==> src/rtl/apb_pkg.sv <==
`default_nettype none
//============================================================================
// Module : apb_pkg
// Brief  : Shared APB types and constants for the master bridge and responder
// Rev    : 1.0  initial release
//============================================================================
package apb_pkg;

  localparam int APB_ADDR_MSB = 23;
  localparam int APB_ADDR_LSB = 2;
  localparam int APB_DATA_W   = 32;

  typedef enum logic [1:0] {
    IDLE   = 2'd0,
    SETUP  = 2'd1,
    ACCESS = 2'd2
  } apb_mst_state_e;

  typedef struct packed {
    logic [APB_DATA_W-1:0] rdata;
    logic                  timeout;
  } apb_rsp_t;

  localparam apb_rsp_t c_RSP_NONE = '{rdata: '0, timeout: 1'b0};

  // A limit of 0 still needs a 1-bit register so the counter elaborates.
  function automatic int unsigned wait_cnt_width(input int unsigned limit);
    return (limit == 0) ? 1 : $clog2(limit + 1);
  endfunction

endpackage
`default_nettype wire

==> src/rtl/apb_timeout_counter.sv <==
`default_nettype none
//============================================================================
// Module : apb_timeout_counter
// Brief  : Saturating wait-state counter with clear/enable and a limit hit flag
// Rev    : 1.0  initial release
//============================================================================
module apb_timeout_counter
  import apb_pkg::*;
#(
  parameter int unsigned LIMIT = 16
) (
  input  logic clk,
  input  logic reset_n,
  input  logic clr,
  input  logic en,
  output logic hit
);

  localparam int unsigned   c_W   = wait_cnt_width(LIMIT);
  localparam logic [c_W-1:0] c_MAX = c_W'(LIMIT);

  logic [c_W-1:0] r_count;

  always_ff @(posedge clk or negedge reset_n) begin
    if (!reset_n) begin
      r_count <= '0;
    end else if (clr) begin
      r_count <= '0;
    end else if (en && (r_count != c_MAX)) begin
      r_count <= r_count + c_W'(1);
    end
  end

  // hit means the increment taken this cycle lands on LIMIT; it does not
  // depend on en so the caller can gate it without a combinational loop.
  if (LIMIT == 0) begin : g_no_timeout
    assign hit = 1'b0;
  end else begin : g_timeout
    localparam logic [c_W-1:0] c_LAST = c_W'(LIMIT - 1);
    assign hit = (r_count == c_LAST);
  end

endmodule
`default_nettype wire

==> src/rtl/apb_master_bridge.sv <==
`default_nettype none
//============================================================================
// Module : apb_master_bridge
// Brief  : valid/ready request port to single APB transfers with timeout guard
// Rev    : 1.0  initial release
//============================================================================
module apb_master_bridge
  import apb_pkg::*;
#(
  parameter int unsigned TIMEOUT_CYCLES = 16
) (
  input  logic                             clk,
  input  logic                             reset_n,
  input  logic                             req_valid,
  output logic                             req_ready,
  input  logic                             req_write,
  input  logic [APB_ADDR_MSB:APB_ADDR_LSB] req_addr,
  input  logic [APB_DATA_W-1:0]            req_wdata,
  output logic                             rsp_valid,
  output logic [APB_DATA_W-1:0]            rsp_rdata,
  output logic                             rsp_timeout,
  output logic [APB_ADDR_MSB:APB_ADDR_LSB] paddr,
  output logic                             penable,
  output logic                             pwrite,
  output logic [APB_DATA_W-1:0]            pwdata,
  output logic                             psel,
  input  logic                             pready,
  input  logic [APB_DATA_W-1:0]            prdata
);

  apb_mst_state_e r_state;
  apb_mst_state_e w_state_nxt;

  logic     r_rst_done;
  logic     w_accept;
  logic     w_done;
  logic     w_timeout;
  logic     w_cnt_clr;
  logic     w_cnt_en;
  logic     w_hit;
  logic     r_rsp_valid;
  apb_rsp_t r_rsp;

  apb_timeout_counter #(
    .LIMIT (TIMEOUT_CYCLES)
  ) u_wait_cnt (
    .clk     (clk),
    .reset_n (reset_n),
    .clr     (w_cnt_clr),
    .en      (w_cnt_en),
    .hit     (w_hit)
  );

  // Keeps req_ready low until the first edge after reset release.
  always_ff @(posedge clk or negedge reset_n) begin
    if (!reset_n) begin
      r_rst_done <= 1'b0;
    end else begin
      r_rst_done <= 1'b1;
    end
  end

  always_ff @(posedge clk or negedge reset_n) begin
    if (!reset_n) begin
      r_state <= IDLE;
    end else begin
      r_state <= w_state_nxt;
    end
  end

  always_comb begin
    w_state_nxt = r_state;
    req_ready   = 1'b0;
    psel        = 1'b0;
    penable     = 1'b0;
    w_accept    = 1'b0;
    w_done      = 1'b0;
    w_timeout   = 1'b0;
    w_cnt_clr   = 1'b0;
    w_cnt_en    = 1'b0;
    case (r_state)
      IDLE: begin
        req_ready = r_rst_done;
        if (req_valid && r_rst_done) begin
          w_accept    = 1'b1;
          w_state_nxt = SETUP;
        end
      end
      SETUP: begin
        psel        = 1'b1;
        w_cnt_clr   = 1'b1;
        w_state_nxt = ACCESS;
      end
      ACCESS: begin
        psel    = 1'b1;
        penable = 1'b1;
        // pready takes priority over a limit reached in the same cycle.
        if (pready) begin
          w_done      = 1'b1;
          w_state_nxt = IDLE;
        end else begin
          w_cnt_en = 1'b1;
          if (w_hit) begin
            w_timeout   = 1'b1;
            w_state_nxt = IDLE;
          end
        end
      end
      default: begin
        w_state_nxt = IDLE;
      end
    endcase
  end

  always_ff @(posedge clk or negedge reset_n) begin
    if (!reset_n) begin
      paddr  <= '0;
      pwrite <= 1'b0;
      pwdata <= '0;
    end else if (w_accept) begin
      paddr  <= req_addr;
      pwrite <= req_write;
      pwdata <= req_wdata;
    end
  end

  // Response fields are forced to zero whenever no completion is reported.
  always_ff @(posedge clk or negedge reset_n) begin
    if (!reset_n) begin
      r_rsp_valid <= 1'b0;
      r_rsp       <= c_RSP_NONE;
    end else begin
      r_rsp_valid   <= w_done || w_timeout;
      r_rsp.rdata   <= (w_done && !pwrite) ? prdata : '0;
      r_rsp.timeout <= w_timeout;
    end
  end

  assign rsp_valid   = r_rsp_valid;
  assign rsp_rdata   = r_rsp.rdata;
  assign rsp_timeout = r_rsp.timeout;

endmodule
`default_nettype wire

==> config.mk <==
export PLATFORM = asap7
export DESIGN_NAME = apb_master_bridge
export DESIGN_NICKNAME = d
export VERILOG_FILES = /design/src/rtl/apb_pkg.sv /design/src/rtl/apb_timeout_counter.sv /design/src/rtl/apb_master_bridge.sv
export SDC_FILE = /design/constraint.sdc
export NUM_CORES = 1
export LEC_CHECK = 0
export BUFFER_PORTS_ARGS = -buffer_cell BUFx2_ASAP7_75t_R
export CAP_MARGIN = 0
export CORE_ASPECT_RATIO = 0.5
export CORE_MARGIN = 1
export CORE_UTILIZATION = 50
export CORNER = BC
export DETAILED_ROUTE_END_ITERATION = 16
export GPL_TIMING_DRIVEN = 1
export PLACE_DENSITY = 0.81
export RECOVER_POWER = 25
export SETUP_SLACK_MARGIN = 5.0
export SLEW_MARGIN = 20
export SYNTH_ARGS = -nofsm -noshare
export SYNTH_HDL_FRONTEND = slang
export SYNTH_HIERARCHICAL = 1
export SYNTH_MINIMUM_KEEP_SIZE = 0
export SYNTH_SLANG_ARGS = --single-unit
export TNS_END_PERCENT = 50
==> constraint.sdc <==
# times in ps, capacitances in fF
create_clock -name clk -period 180 [get_ports clk]
set_input_delay 36 -clock clk [delete_from_list [all_inputs] [get_ports clk]]
set_output_delay 36 -clock clk [all_outputs]
set_load 1 [all_outputs]
== Yosys cells after proc, flatten, opt, wreduce, memory -nomap -nowiden ==
Cells that the tools add are included.
Word-level totals
  bits in registers: 97
  input port bits: 91
  logic and storage cells: 45
Cells by class
  add/subtract/negate cells: 1
  equality and inequality tests: 6
  mux-type cells: 20
  reduce and logical (&&, ||, !) cells: 9
Operator list (number)
  32-bit 2-to-1 mux: 1
  1-bit 2-to-1 mux: 13
  5-bit 2-to-1 mux: 2
  2-bit 2-to-1 mux: 3
  2-bit one-hot mux with 3 select lines: 1
  5-bit by 1-bit adder with 5-bit output (second input constant): 1
  5-bit by 4-bit equality test with 1-bit output (second input constant): 1
  5-bit != test (second input constant): 1
  1-bit logical AND: 3
  3-bit by 2-bit != test with 1-bit output (second input constant): 1
  2-bit by 1-bit equality test with 1-bit output (second input constant): 1
  2-bit equality test (second input constant): 1
  2-bit logical NOT: 1
  2-bit != test (second input constant): 1
  2-bit AND reduction: 1
  2-bit nonzero test: 1
  2-bit OR reduction: 1
  1-bit logical NOT: 1
  1-bit logical OR: 1

== Longest topological paths before layout ==
Gate-level depths: netlist of run 1.
  depth after elaboration: 5
  depth in mapped cells: 6
  gate-level depth less buffers: 5

== Cells and area by module ==
The synthesis of run 1 kept the hierarchy.
Modules (own cells, without submodules)
  apb_master_bridge: instances 1, cells each 372, area each 56.935 um^2, sequential area each 34.875 um^2
  apb_timeout_counter: instances 1, cells each 29, area each 4.126 um^2, sequential area each 1.895 um^2

== Worst setup path after synthesis of run 1 ==
Ideal clock, no wire load.
  kind: flip-flop to flip-flop
  from: register r_state[1]
  to: register u_wait_cnt.r_count[3]
  data arrival time: 162.7 ps
  setup slack: 12.0 ps
  stages on the path, launching flop included: 7
  path buffers: 1
  cell sequence: DFFASRHQNx1 > BUFx6f > INVx3 > AND3x1 > INVx1 > OR4x1 > AO21x1
Between the ends
  word-level cells in the longest chain between the ends: 4
  elaborated cells on any way between the ends: 7
  those cells by class: 2 x eq/ne; 3 x mux; 2 x reduce/logical
RTL lines
  start: declaration: RTL line apb_master_bridge.sv:31  | apb_mst_state_e r_state;
  start signal: assignment: RTL line apb_master_bridge.sv:67  | r_state <= w_state_nxt;
  2-bit equality test: RTL line apb_master_bridge.sv:81  | case (r_state)
  1-bit 2-to-1 mux: RTL line apb_master_bridge.sv:81
  named net w_cnt_en: RTL line apb_master_bridge.sv:39  | logic w_cnt_en;
  1-bit logical AND: RTL line apb_timeout_counter.sv:29  | end else if (en && (r_count != c_MAX)) begin
  2-bit nonzero test (no source line)
  end signal: assignment: RTL line apb_timeout_counter.sv:30  | r_count <= r_count + c_W'(1);
  end: declaration: RTL line apb_timeout_counter.sv:22  | logic [c_W-1:0] r_count;
The timed path passes the listed nets, and every way through them passes these cells.
A chain may end at the register's enable or synchronous reset.

== Final worst setup path of run 1 ==
  from: register r_state[0]
  to: output port req_ready
Between the ends
  word-level cells in the longest chain between the ends: 2
RTL lines
  2-bit logical NOT: RTL line apb_master_bridge.sv:81
  1-bit 2-to-1 mux: RTL line apb_master_bridge.sv:81
  end: declaration: RTL line apb_master_bridge.sv:15  | output logic req_ready,
Every way passes these cells.

==> flow_metrics.env, run 1 <==
export IMPL_outcome="finished, violations left"
export IMPL_violations="setup timing"
export IMPL_seqPwrFrac=0.434
export IMPL_yosysUniqueCellTypes=23
export IMPL_detailed_place_area_um2=78.9
export IMPL_route_m3_wl_um=792
export IMPL_synthXorXnorAreaFrac=0
export IMPL_path_clk_slew_ps=22
export IMPL_grt_pass1_wl_um=2380
export IMPL_cp_end_kind="primary output"
export IMPL_cts_buffer_depth=2
export IMPL_whs_ps=7.97
export IMPL_port_buffers=182
export IMPL_coreArea_um2=118
export IMPL_max_stage_delay_ps=56
export IMPL_fp_row_count=28
export IMPL_p_clk_frac=0.236
export IMPL_synthSimpleGateAreaFrac=0.181
export IMPL_switching_power_w=0.000643
export IMPL_wl_m4_um=169
export IMPL_p_int_w=0.00127
export IMPL_synthTopCellsByArea="DFFASRHQNx1 60%, AND5x1 9.9%, AO21x1 7.7%"
export IMPL_cts_max_level=3
export IMPL_drt_iter0_markers=193
export IMPL_yosysSeqAreaShare=0.602
export IMPL_drive_above_1_share=0.430
export IMPL_dr_pass1_iters=4
export IMPL_drt_wl_total_um=1560
export IMPL_p_per_area_nw_per_um2=22500
export IMPL_wl_per_cell_um=1.99
export IMPL_crit_fanout=21
export IMPL_route_detailed_drc=0
export IMPL_fin_nets=812
export IMPL_grt_pass1_vias=4772
export IMPL_synth_comb_area_leader="simple AND/OR/NAND/NOR gates"
export IMPL_dp_cells=718
export IMPL_dp_hpwl_um=1040
export IMPL_postLayoutCoreUtil=0.723
export IMPL_io_pins=183
export IMPL_post_route_period_util=1.14
export IMPL_cts_root_buffer_cell="BUFx4"
export IMPL_p_leak_nw=39.1
export IMPL_ys_warn_count=33
export IMPL_hold_viol_final=0
export IMPL_grt_start_max_net_pins=52
export IMPL_final_max_slew_viol_count=0
export IMPL_crit_type="reg2out"
export IMPL_antenna_cells=0
export IMPL_setup_viol=5
export IMPL_avgViaCountPerCell=6.59
export IMPL_m2_length_um=483
export IMPL_swShare=0.336
export IMPL_synth_seq_cells=97
export IMPL_skew_ps=3.22
export IMPL_gp_congestion=0.558
export IMPL_dieArea_um2=173
export IMPL_synth_area_um2=61.1
export IMPL_syn_avg_cell_area_um2=0.152
export IMPL_worst_pin_slew_ps=127
export IMPL_grt_setup_unrepaired="yes"
export IMPL_min_period_ps=206
export IMPL_startpoint_type="register"
export IMPL_vdd_drop_max_mv=6.88
export IMPL_synth_top_area_frac=0.602
export IMPL_clock_latency_ps=48
export IMPL_vias=5153
export IMPL_synthArstFlopShare=1.00
export IMPL_drv_cap=0
export IMPL_synth_compound_area_share=0.0974
export IMPL_cts_tree="built"
export IMPL_max_slew_margin_rel=0.603
export IMPL_gr_total_overflow=0
export IMPL_synth_ff_type="DFFASRHQNx1"
export IMPL_cp_cell_sequence="BUFx4f, AND3x1, BUFx2"
export IMPL_track_usage=0.108
export IMPL_critPathRequiredTime_ps=144
export IMPL_slowest_stage="DFFASRHQNx1"
export IMPL_ys_top_cells_by_count="98 x INVx1, 97 x DFFASRHQNx1, 54 x AO21x1"
export IMPL_yosysMostFrequentCell="INVx1"
export IMPL_cts_buffers=9
export IMPL_detail_route_antenna_nets=0
export IMPL_synth_cells=401
export IMPL_die_h_um=9.81
export IMPL_start_util=0.519
export IMPL_synth_largest_area_cell="DFFASRHQNx1"
export IMPL_clock_sinks=97
export IMPL_die_x_um=17.6
export IMPL_finalNonFillerCells=782
export IMPL_synthAdderAreaFrac=0
export IMPL_syn2layout_area_growth_pct=39.1
export IMPL_combinationalPowerShare=0.330
export IMPL_critPathArrivalTime_ps=170
export IMPL_fmax_ghz=4.86
export IMPL_fin_ws_ps=-25.7
export IMPL_finalInstanceArea_um2=85.0
export IMPL_hp_class="in2reg"
what timing repair did:
item,4_1_cts,5_1_grt
endpoints found under the setup margin,3,91
gates cloned,3,3
pin swaps,0,4
resized for setup,9,19
endpoints found under the hold margin,42,3
hold buffers,33,2
setup buffers,7,1
placed cells by master, fill, tap and decap left out, types with 6 or more instances in the layout:
cell	n
AND2x2	34
AND5x1	52
AO21x1	54
BUFx2	219
BUFx3	15
BUFx4	10
BUFx6f	6
DFFASRHQNx1	97
INVx1	96
OA21x2	7
TIEHIx1	98
flip-flops by register name (all words and copies together), names as in the netlist:
signal              flops
paddr                  22
pwdata                 32
pwrite                  1
r_rst_done              1
r_state                 2
rsp_rdata              32
rsp_timeout             1
rsp_valid               1
u_wait_cnt/r_count      5
through the flow:
step	power (W)	TNS [ps]	worst slack, ps
floorplan	0.00119	0	12.0
global placement	0.00142	0	14.3
detailed placement	0.00143	0	9.79
CTS	0.00191	-78.5	-23.6
global route	0.00197	-113	-29.7
finish	0.00191	-76.7	-25.7
final timing paths:
check	start	end	slack, ps	depth (start not counted)
min in group asynchronous	reset_n	paddr[8]	12	3
worst max register to register	r_state[1]	u_wait_cnt/r_count[0]	-4	6
max in group asynchronous	reset_n	rsp_rdata[26]	84	4
worst min-delay path	prdata[22]	rsp_rdata[22]	8	3
worst max-delay path	r_state[0]	req_ready	-26	3
worst min register to register	pwdata[23]	pwdata[23]	48	2
kinds of logic after synthesis:
family	after synthesis
other	2
flip-flops	97
AND/OR/NAND/NOR	107
AO/OA/AOI/OAI	64
buffers and inverters	131
worst max-delay path: cells and delay by family, from the launching register on:
family | cells | cell delay (ps)
AND/OR/NAND/NOR | 1 | 21
buffers and inverters | 2 | 40
flip-flops | 1 | 56
power by group through the flow:
stage	registers (W)	clock network, W	logic [W]
after CTS	0.000830	0.000457	0.000621
after detailed placement	0.000849	0	0.000579
after floorplan	0.000840	0	0.000354
final	0.000830	0.000452	0.000632
after global placement	0.000846	0	0.000574
after global routing	0.000835	0.000478	0.000660
routing by layer:
layer	track usage	vias to the layer above	share of wire
M5	0.0463	0	0.072
M2	0.225	2716	0.31
M7	0	-	0
M3	0.223	436	0.51
M4	0.0347	139	0.11
M1	-	1862	-
M6	0	0	0
cell type report:
type                            instances  area (um^2)
Tie cell                               98         4.29
Sequential cell                        97         36.8
Multi-Input combinational cell        171         17.2
Timing Repair Buffer                  244         19.0
Inverter                              100         4.46
Clock buffer                           11         1.17
Tap cell                               56         1.63
Fill cell                             594         32.6
Clock inverter                          5        0.452
(Power assumes the default switching activity.)
==> inputs of run 2 (changes only) <==
--- a/config.mk
+++ b/config.mk
@@ -13,7 +13,8 @@
 export CORNER = BC
 export DETAILED_ROUTE_END_ITERATION = 16
 export GPL_TIMING_DRIVEN = 1
-export PLACE_DENSITY = 0.81
+export MAX_ROUTING_LAYER = M5
+export PLACE_DENSITY = 0.83
 export RECOVER_POWER = 25
 export SETUP_SLACK_MARGIN = 5.0
 export SLEW_MARGIN = 20
==> run 2 against run 1 <==
Sequential cell count did not move. Critical path depth increased by 1. Final area rose by 0.53%. Utilization is 0.38 points higher. Highest routed layer unchanged. Largest power group unchanged. Critical path type unchanged. Clock-buffer cell count down 2. Sequential power about the same. Total power decreased by 0.94%. The flow finishes with violations (hold timing, setup timing).
==> flow_metrics.env, run 2 (synthesized netlist as in run 1, its figures left out) <==
export IMPL_outcome="finished, violations left"
export IMPL_violations="hold timing, setup timing"
export IMPL_fin_nets=816
export IMPL_critPathRequiredTime_ps=144
export IMPL_io_pins=183
export IMPL_port_buffers=182
export IMPL_p_leak_nw=39.4
export IMPL_wl_per_cell_um=1.93
export IMPL_drive_above_1_share=0.432
export IMPL_detail_route_antenna_nets=0
export IMPL_drv_cap=0
export IMPL_setup_viol=5
export IMPL_max_slew_margin_rel=0.629
export IMPL_nFillCells=581
export IMPL_hp_class="in2async"
export IMPL_antenna_cells=0
export IMPL_crit_type="reg2out"
export IMPL_startpoint_type="register"
export IMPL_grt_setup_unrepaired="yes"
export IMPL_p_per_area_nw_per_um2=22200
export IMPL_whs_ps=-0.344
export IMPL_post_route_period_util=1.11
export IMPL_cts_max_level=3
export IMPL_final_max_slew_viol_count=0
export IMPL_dr_pass1_iters=4
export IMPL_hold_viol_final=2
export IMPL_cts_buffers=9
export IMPL_fp_row_count=28
export IMPL_dp_cells=722
export IMPL_final_common_cell="BUFx2"
export IMPL_track_usage=0.138
export IMPL_clock_sinks=97
export IMPL_avgViaCountPerCell=6.48
export IMPL_gp_congestion=0.587
export IMPL_slowest_stage="DFFASRHQNx1"
export IMPL_cp_end_kind="primary output"
export IMPL_cts_buffer_depth=2
export IMPL_final_cell_mix="214 x BUFx2, 98 x TIEHIx1, 97 x DFFASRHQNx1"
export IMPL_cp_cell_sequence="BUFx6f, AND2x4, OR2x2, BUFx3"
export IMPL_coreArea_um2=118
export IMPL_die_x_um=17.6
export IMPL_fin_ws_ps=-20.4
export IMPL_dp_hpwl_um=1060
export IMPL_route_detailed_drc=0
export IMPL_grt_pass1_wl_um=2340
export IMPL_grt_pass1_vias=4658
export IMPL_dieArea_um2=173
export IMPL_die_h_um=9.81
export IMPL_drt_iter0_markers=191
export IMPL_postLayoutCoreUtil=0.726
export IMPL_fmax_ghz=4.99
export IMPL_cts_root_buffer_cell="BUFx4"
export IMPL_p_total_w=0.00190
export IMPL_syn2layout_area_growth_pct=39.9
export IMPL_grt_start_max_net_pins=52
export IMPL_critPathArrivalTime_ps=164
export IMPL_cts_tree="built"
export IMPL_vias=5084
export IMPL_vdd_drop_max_mv=6.56
export IMPL_max_stage_delay_ps=55
export IMPL_finalNonFillerCells=785
export IMPL_drt_wl_total_um=1510
export IMPL_worst_pin_slew_ps=119
export IMPL_min_period_ps=200
export IMPL_start_util=0.519
export IMPL_fin_tns_setup_ps=-65.3
export IMPL_gr_total_overflow=0
export IMPL_path_clk_slew_ps=24
export IMPL_clock_latency_ps=50
export IMPL_skew_ps=4.50
export IMPL_crit_fanout=3
[run 2: cell types whose count changed in the layout (fill, tap and decap cells not counted), moves of 2 or more]
cell / previous run / this run
BUFx3: 15 / 21
BUFx2: 219 / 214
BUFx4: 10 / 12
INVx2: 2 / 4
[run 2: report_power, final]
group	switching, W	total, W	leakage (nW)	internal, W
combinational	0.000311	0.000640	27.8	0.000330
sequential	0.0000524	0.000829	10.6	0.000776
clock	0.000283	0.000426	1.07	0.000143
total	0.000646	0.00190	39.4	0.00125
[run 2: area by class of cell]
cell class | count | area (um^2) | area share
tap | 56 | 1.63 | 0.0191
clock buffer | 9 | 0.919 | 0.0108
sequential | 97 | 36.8 | 0.431
tie | 98 | 4.29 | 0.0502
clock inverter | 6 | 0.729 | 0.00854
timing repair buffer | 248 | 19.5 | 0.228
multi-input combinational | 171 | 17.1 | 0.201
inverter | 100 | 4.46 | 0.0522
[run 2: metrics by stage]
step / instance area [um^2] / setup slack (ps) / hold WS [ps]
floorplan: 65.3 / 12.0 / 19.1
global placement: 79.4 / 10.8 / 47.6
detailed placement: 79.4 / 6.38 / 47.5
CTS: 84.6 / -21.9 / 0.0992
global route: 85.4 / -24.4 / -0.556
finish: 85.4 / -20.4 / -0.344
[run 2: final timing paths]
path	from	to	slack, ps	cells after the start
hold / removal	reset_n	paddr[3]	-0.3	1
setup / recovery	r_state[0]	psel	-20	4
hold reg to reg	paddr[7]	paddr[7]	48	2
max in group asynchronous	reset_n	u_wait_cnt/r_count[4]	92	2
setup reg to reg	r_state[0]	u_wait_cnt/r_count[0]	-6	6
min in group clk	pready	rsp_valid	3	2
[run 2: layer usage]
metal  routed length, um  track usage  vias up
M7                     0            -        -
M6                     0            -        0
M5                   143       0.0585        0
M4                   171       0.0324      155
M3                   729        0.204      458
M2                   469        0.228     2602
M1                     -            -     1869
[run 2: worst max-delay path: cells and delay by family, from the launching register on]
family	cells	cell delay, ps
AND/OR/NAND/NOR	2	28
flip-flops	1	55
buffers and inverters	2	31
[run 2: repair_timing]
item | CTS | global route
setup buffers | 7 | 4
hold buffers | 32 | 0
endpoints found under the setup margin | 4 | 51
cloned | 3 | 2
resized for setup | 15 | 9
pin swaps | 1 | 2
endpoints found under the hold margin | 32 | 0
==> inputs of run 3 (changes only) <==
--- a/config.mk
+++ b/config.mk
@@ -9,12 +9,12 @@
 export CAP_MARGIN = 0
 export CORE_ASPECT_RATIO = 0.5
 export CORE_MARGIN = 1
-export CORE_UTILIZATION = 50
+export CORE_UTILIZATION = 35
 export CORNER = BC
 export DETAILED_ROUTE_END_ITERATION = 16
 export GPL_TIMING_DRIVEN = 1
 export MAX_ROUTING_LAYER = M5
-export PLACE_DENSITY = 0.83
+export PLACE_DENSITY = 0.63
 export RECOVER_POWER = 25
 export SETUP_SLACK_MARGIN = 5.0
 export SLEW_MARGIN = 20
==> run 3 against run 2 <==
The flow finishes with violations (setup timing). Sequential cell count did not move. Sequential share of layout area is 0.98 points lower. Setup slack worse by 2.5 ps. Non-clock buffer count up 5. Die area grew 36%. Routed wire length grew 5.9%. First-iteration DRC count fell by 31%. Clock power up 12%. Register-to-register slack got worse by 15 ps. Clock-buffer cell count is 3 higher. Cell count increased by 2.3%. Critical path type unchanged. Largest cell class unchanged.
==> flow_metrics.env, run 3 (synthesized netlist as in run 1, its figures left out) <==
export IMPL_wl_per_cell_um=2.00
export IMPL_dr_pass1_iters=4
export IMPL_cts_buffers=9
export IMPL_combinationalPowerShare=0.337
export IMPL_switching_power_w=0.000645
export IMPL_final_max_slew_viol_count=0
export IMPL_die_x_um=20.7
export IMPL_swShare=0.328
export IMPL_post_route_period_util=1.13
export IMPL_worst_pin_slew_ps=116
export IMPL_fin_ws_ps=-23.0
export IMPL_avgViaCountPerCell=6.34
export IMPL_dieArea_um2=235
export IMPL_coreArea_um2=171
export IMPL_crit_type="reg2out"
export IMPL_start_util=0.357
export IMPL_seqPwrFrac=0.420
export IMPL_gr_total_overflow=0
export IMPL_port_buffers=182
export IMPL_p_per_area_nw_per_um2=22500
export IMPL_nFillCells=924
export IMPL_hp_class="in2reg"
export IMPL_detailed_place_area_um2=79.6
export IMPL_finalInstanceArea_um2=87.4
export IMPL_hold_viol_final=0
export IMPL_path_clk_slew_ps=21
export IMPL_fp_row_count=34
export IMPL_crit_fanout=4
export IMPL_outcome="finished, violations left"
export IMPL_grt_pass1_wl_um=2390
export IMPL_cts_tree="built"
export IMPL_vias=5088
export IMPL_fin_nets=821
export IMPL_setup_viol=91
export IMPL_clock_latency_ps=49
export IMPL_route_detailed_drc=0
export IMPL_cts_root_buffer_cell="BUFx4"
export IMPL_skew_ps=3.29
export IMPL_final_cell_mix="218 x BUFx2, 98 x TIEHIx1, 97 x INVx1, 97 x DFFASRHQNx1, 54 x AO21x1"
export IMPL_startpoint_type="register"
export IMPL_cp_end_kind="primary output"
export IMPL_max_stage_delay_ps=56
export IMPL_io_pins=183
export IMPL_grt_start_max_net_pins=52
export IMPL_detail_route_antenna_nets=0
export IMPL_min_period_ps=203
export IMPL_die_h_um=11.3
export IMPL_max_slew_margin_rel=0.639
export IMPL_fin_tns_setup_ps=-624
export IMPL_track_usage=0.105
export IMPL_syn2layout_area_growth_pct=43.1
export IMPL_gp_congestion=0.605
export IMPL_vdd_drop_max_mv=5.44
export IMPL_p_int_w=0.00132
export IMPL_final_common_cell="BUFx2"
export IMPL_p_leak_nw=42.5
export IMPL_cts_max_level=3
export IMPL_critPathArrivalTime_ps=167
export IMPL_drt_iter0_markers=131
export IMPL_slowest_stage="DFFASRHQNx1"
export IMPL_dp_hpwl_um=1100
export IMPL_violations="setup timing"
export IMPL_fmax_ghz=4.93
export IMPL_cp_cell_sequence="BUFx6f, AND2x4, OR2x2, BUFx3"
export IMPL_grt_setup_unrepaired="yes"
export IMPL_drive_above_1_share=0.435
export IMPL_antenna_cells=0
export IMPL_grt_pass1_vias=4752
export IMPL_clock_sinks=97
export IMPL_critPathRequiredTime_ps=144
export IMPL_cts_buffer_depth=2
export IMPL_drv_cap=0
export IMPL_drt_wl_total_um=1600
export IMPL_p_clk_frac=0.244
[run 3: power by group through the flow]
stage	logic [W]	clock network, W	registers, W
final	0.000663	0.000479	0.000826
after global routing	0.000697	0.000505	0.000832
after CTS	0.000636	0.000485	0.000826
after floorplan	0.000354	0	0.000840
after detailed placement	0.000591	0	0.000846
after global placement	0.000587	0	0.000846
[run 3: final cells by class]
cell class | instances | area, um^2 | area share
flip-flops and latches | 97 | 36.8 | 0.421
repair buffers | 253 | 21.0 | 0.240
multi-input cells | 171 | 17.2 | 0.197
inverters | 100 | 4.45 | 0.0509
tie cells | 98 | 4.29 | 0.0490
well taps | 68 | 1.98 | 0.0227
clock buffers | 12 | 1.40 | 0.0160
clock inverters | 4 | 0.306 | 0.00350
[run 3: through the flow]
step	setup slack, ps	std cells	hold WS [ps]	total power (W)	util
5_1_grt	-27.9	803	1.20	0.00203	0.511
3_3_place_gp	10.6	732	47.8	0.00143	0.465
6_report	-23.0	803	3.23	0.00197	0.511
2_1_floorplan	12.0	497	19.1	0.00119	-
4_1_cts	-23.9	791	0.0601	0.00195	0.498
3_5_place_dp	8.38	732	47.4	0.00144	0.465
[run 3: routing by layer]
metal  vias to the layer above  routed length [um]  track usage
M1                        1880                   -            -
M2                        2674                 545        0.163
M3                         389                 772        0.165
M4                         145                 146       0.0248
M5                           0                 139       0.0432
M6                           0                   0            -
M7                           -                   0            -
[run 3: final timing paths]
check                           start                     to  slack (ps)  cells past startpoint
max reg2reg                r_state[1]  u_wait_cnt/r_count[3]         -20                      7
max in group asynchronous     reset_n             r_rst_done         120                      3
max                        r_state[0]                   psel         -23                      4
min in group asynchronous     reset_n          rsp_rdata[24]          17                      3
min                            pready              rsp_valid           3                      2
min reg2reg                  paddr[3]               paddr[3]          48                      2
[run 3: critical path, delay by kind of cell (launching register included)]
kind,cells,cell delay (ps)
buffers and inverters,2,32
flip-flops,1,56
AND/OR/NAND/NOR,2,30
[run 3: repair_timing]
action | in CTS | in global routing
hold endpoints to repair | 32 | 3
setup buffers | 10 | 4
cloned | 1 | 7
resized for setup | 14 | 30
setup endpoints to repair | 4 | 94
hold buffers | 32 | 1
pin swaps | 1 | 4
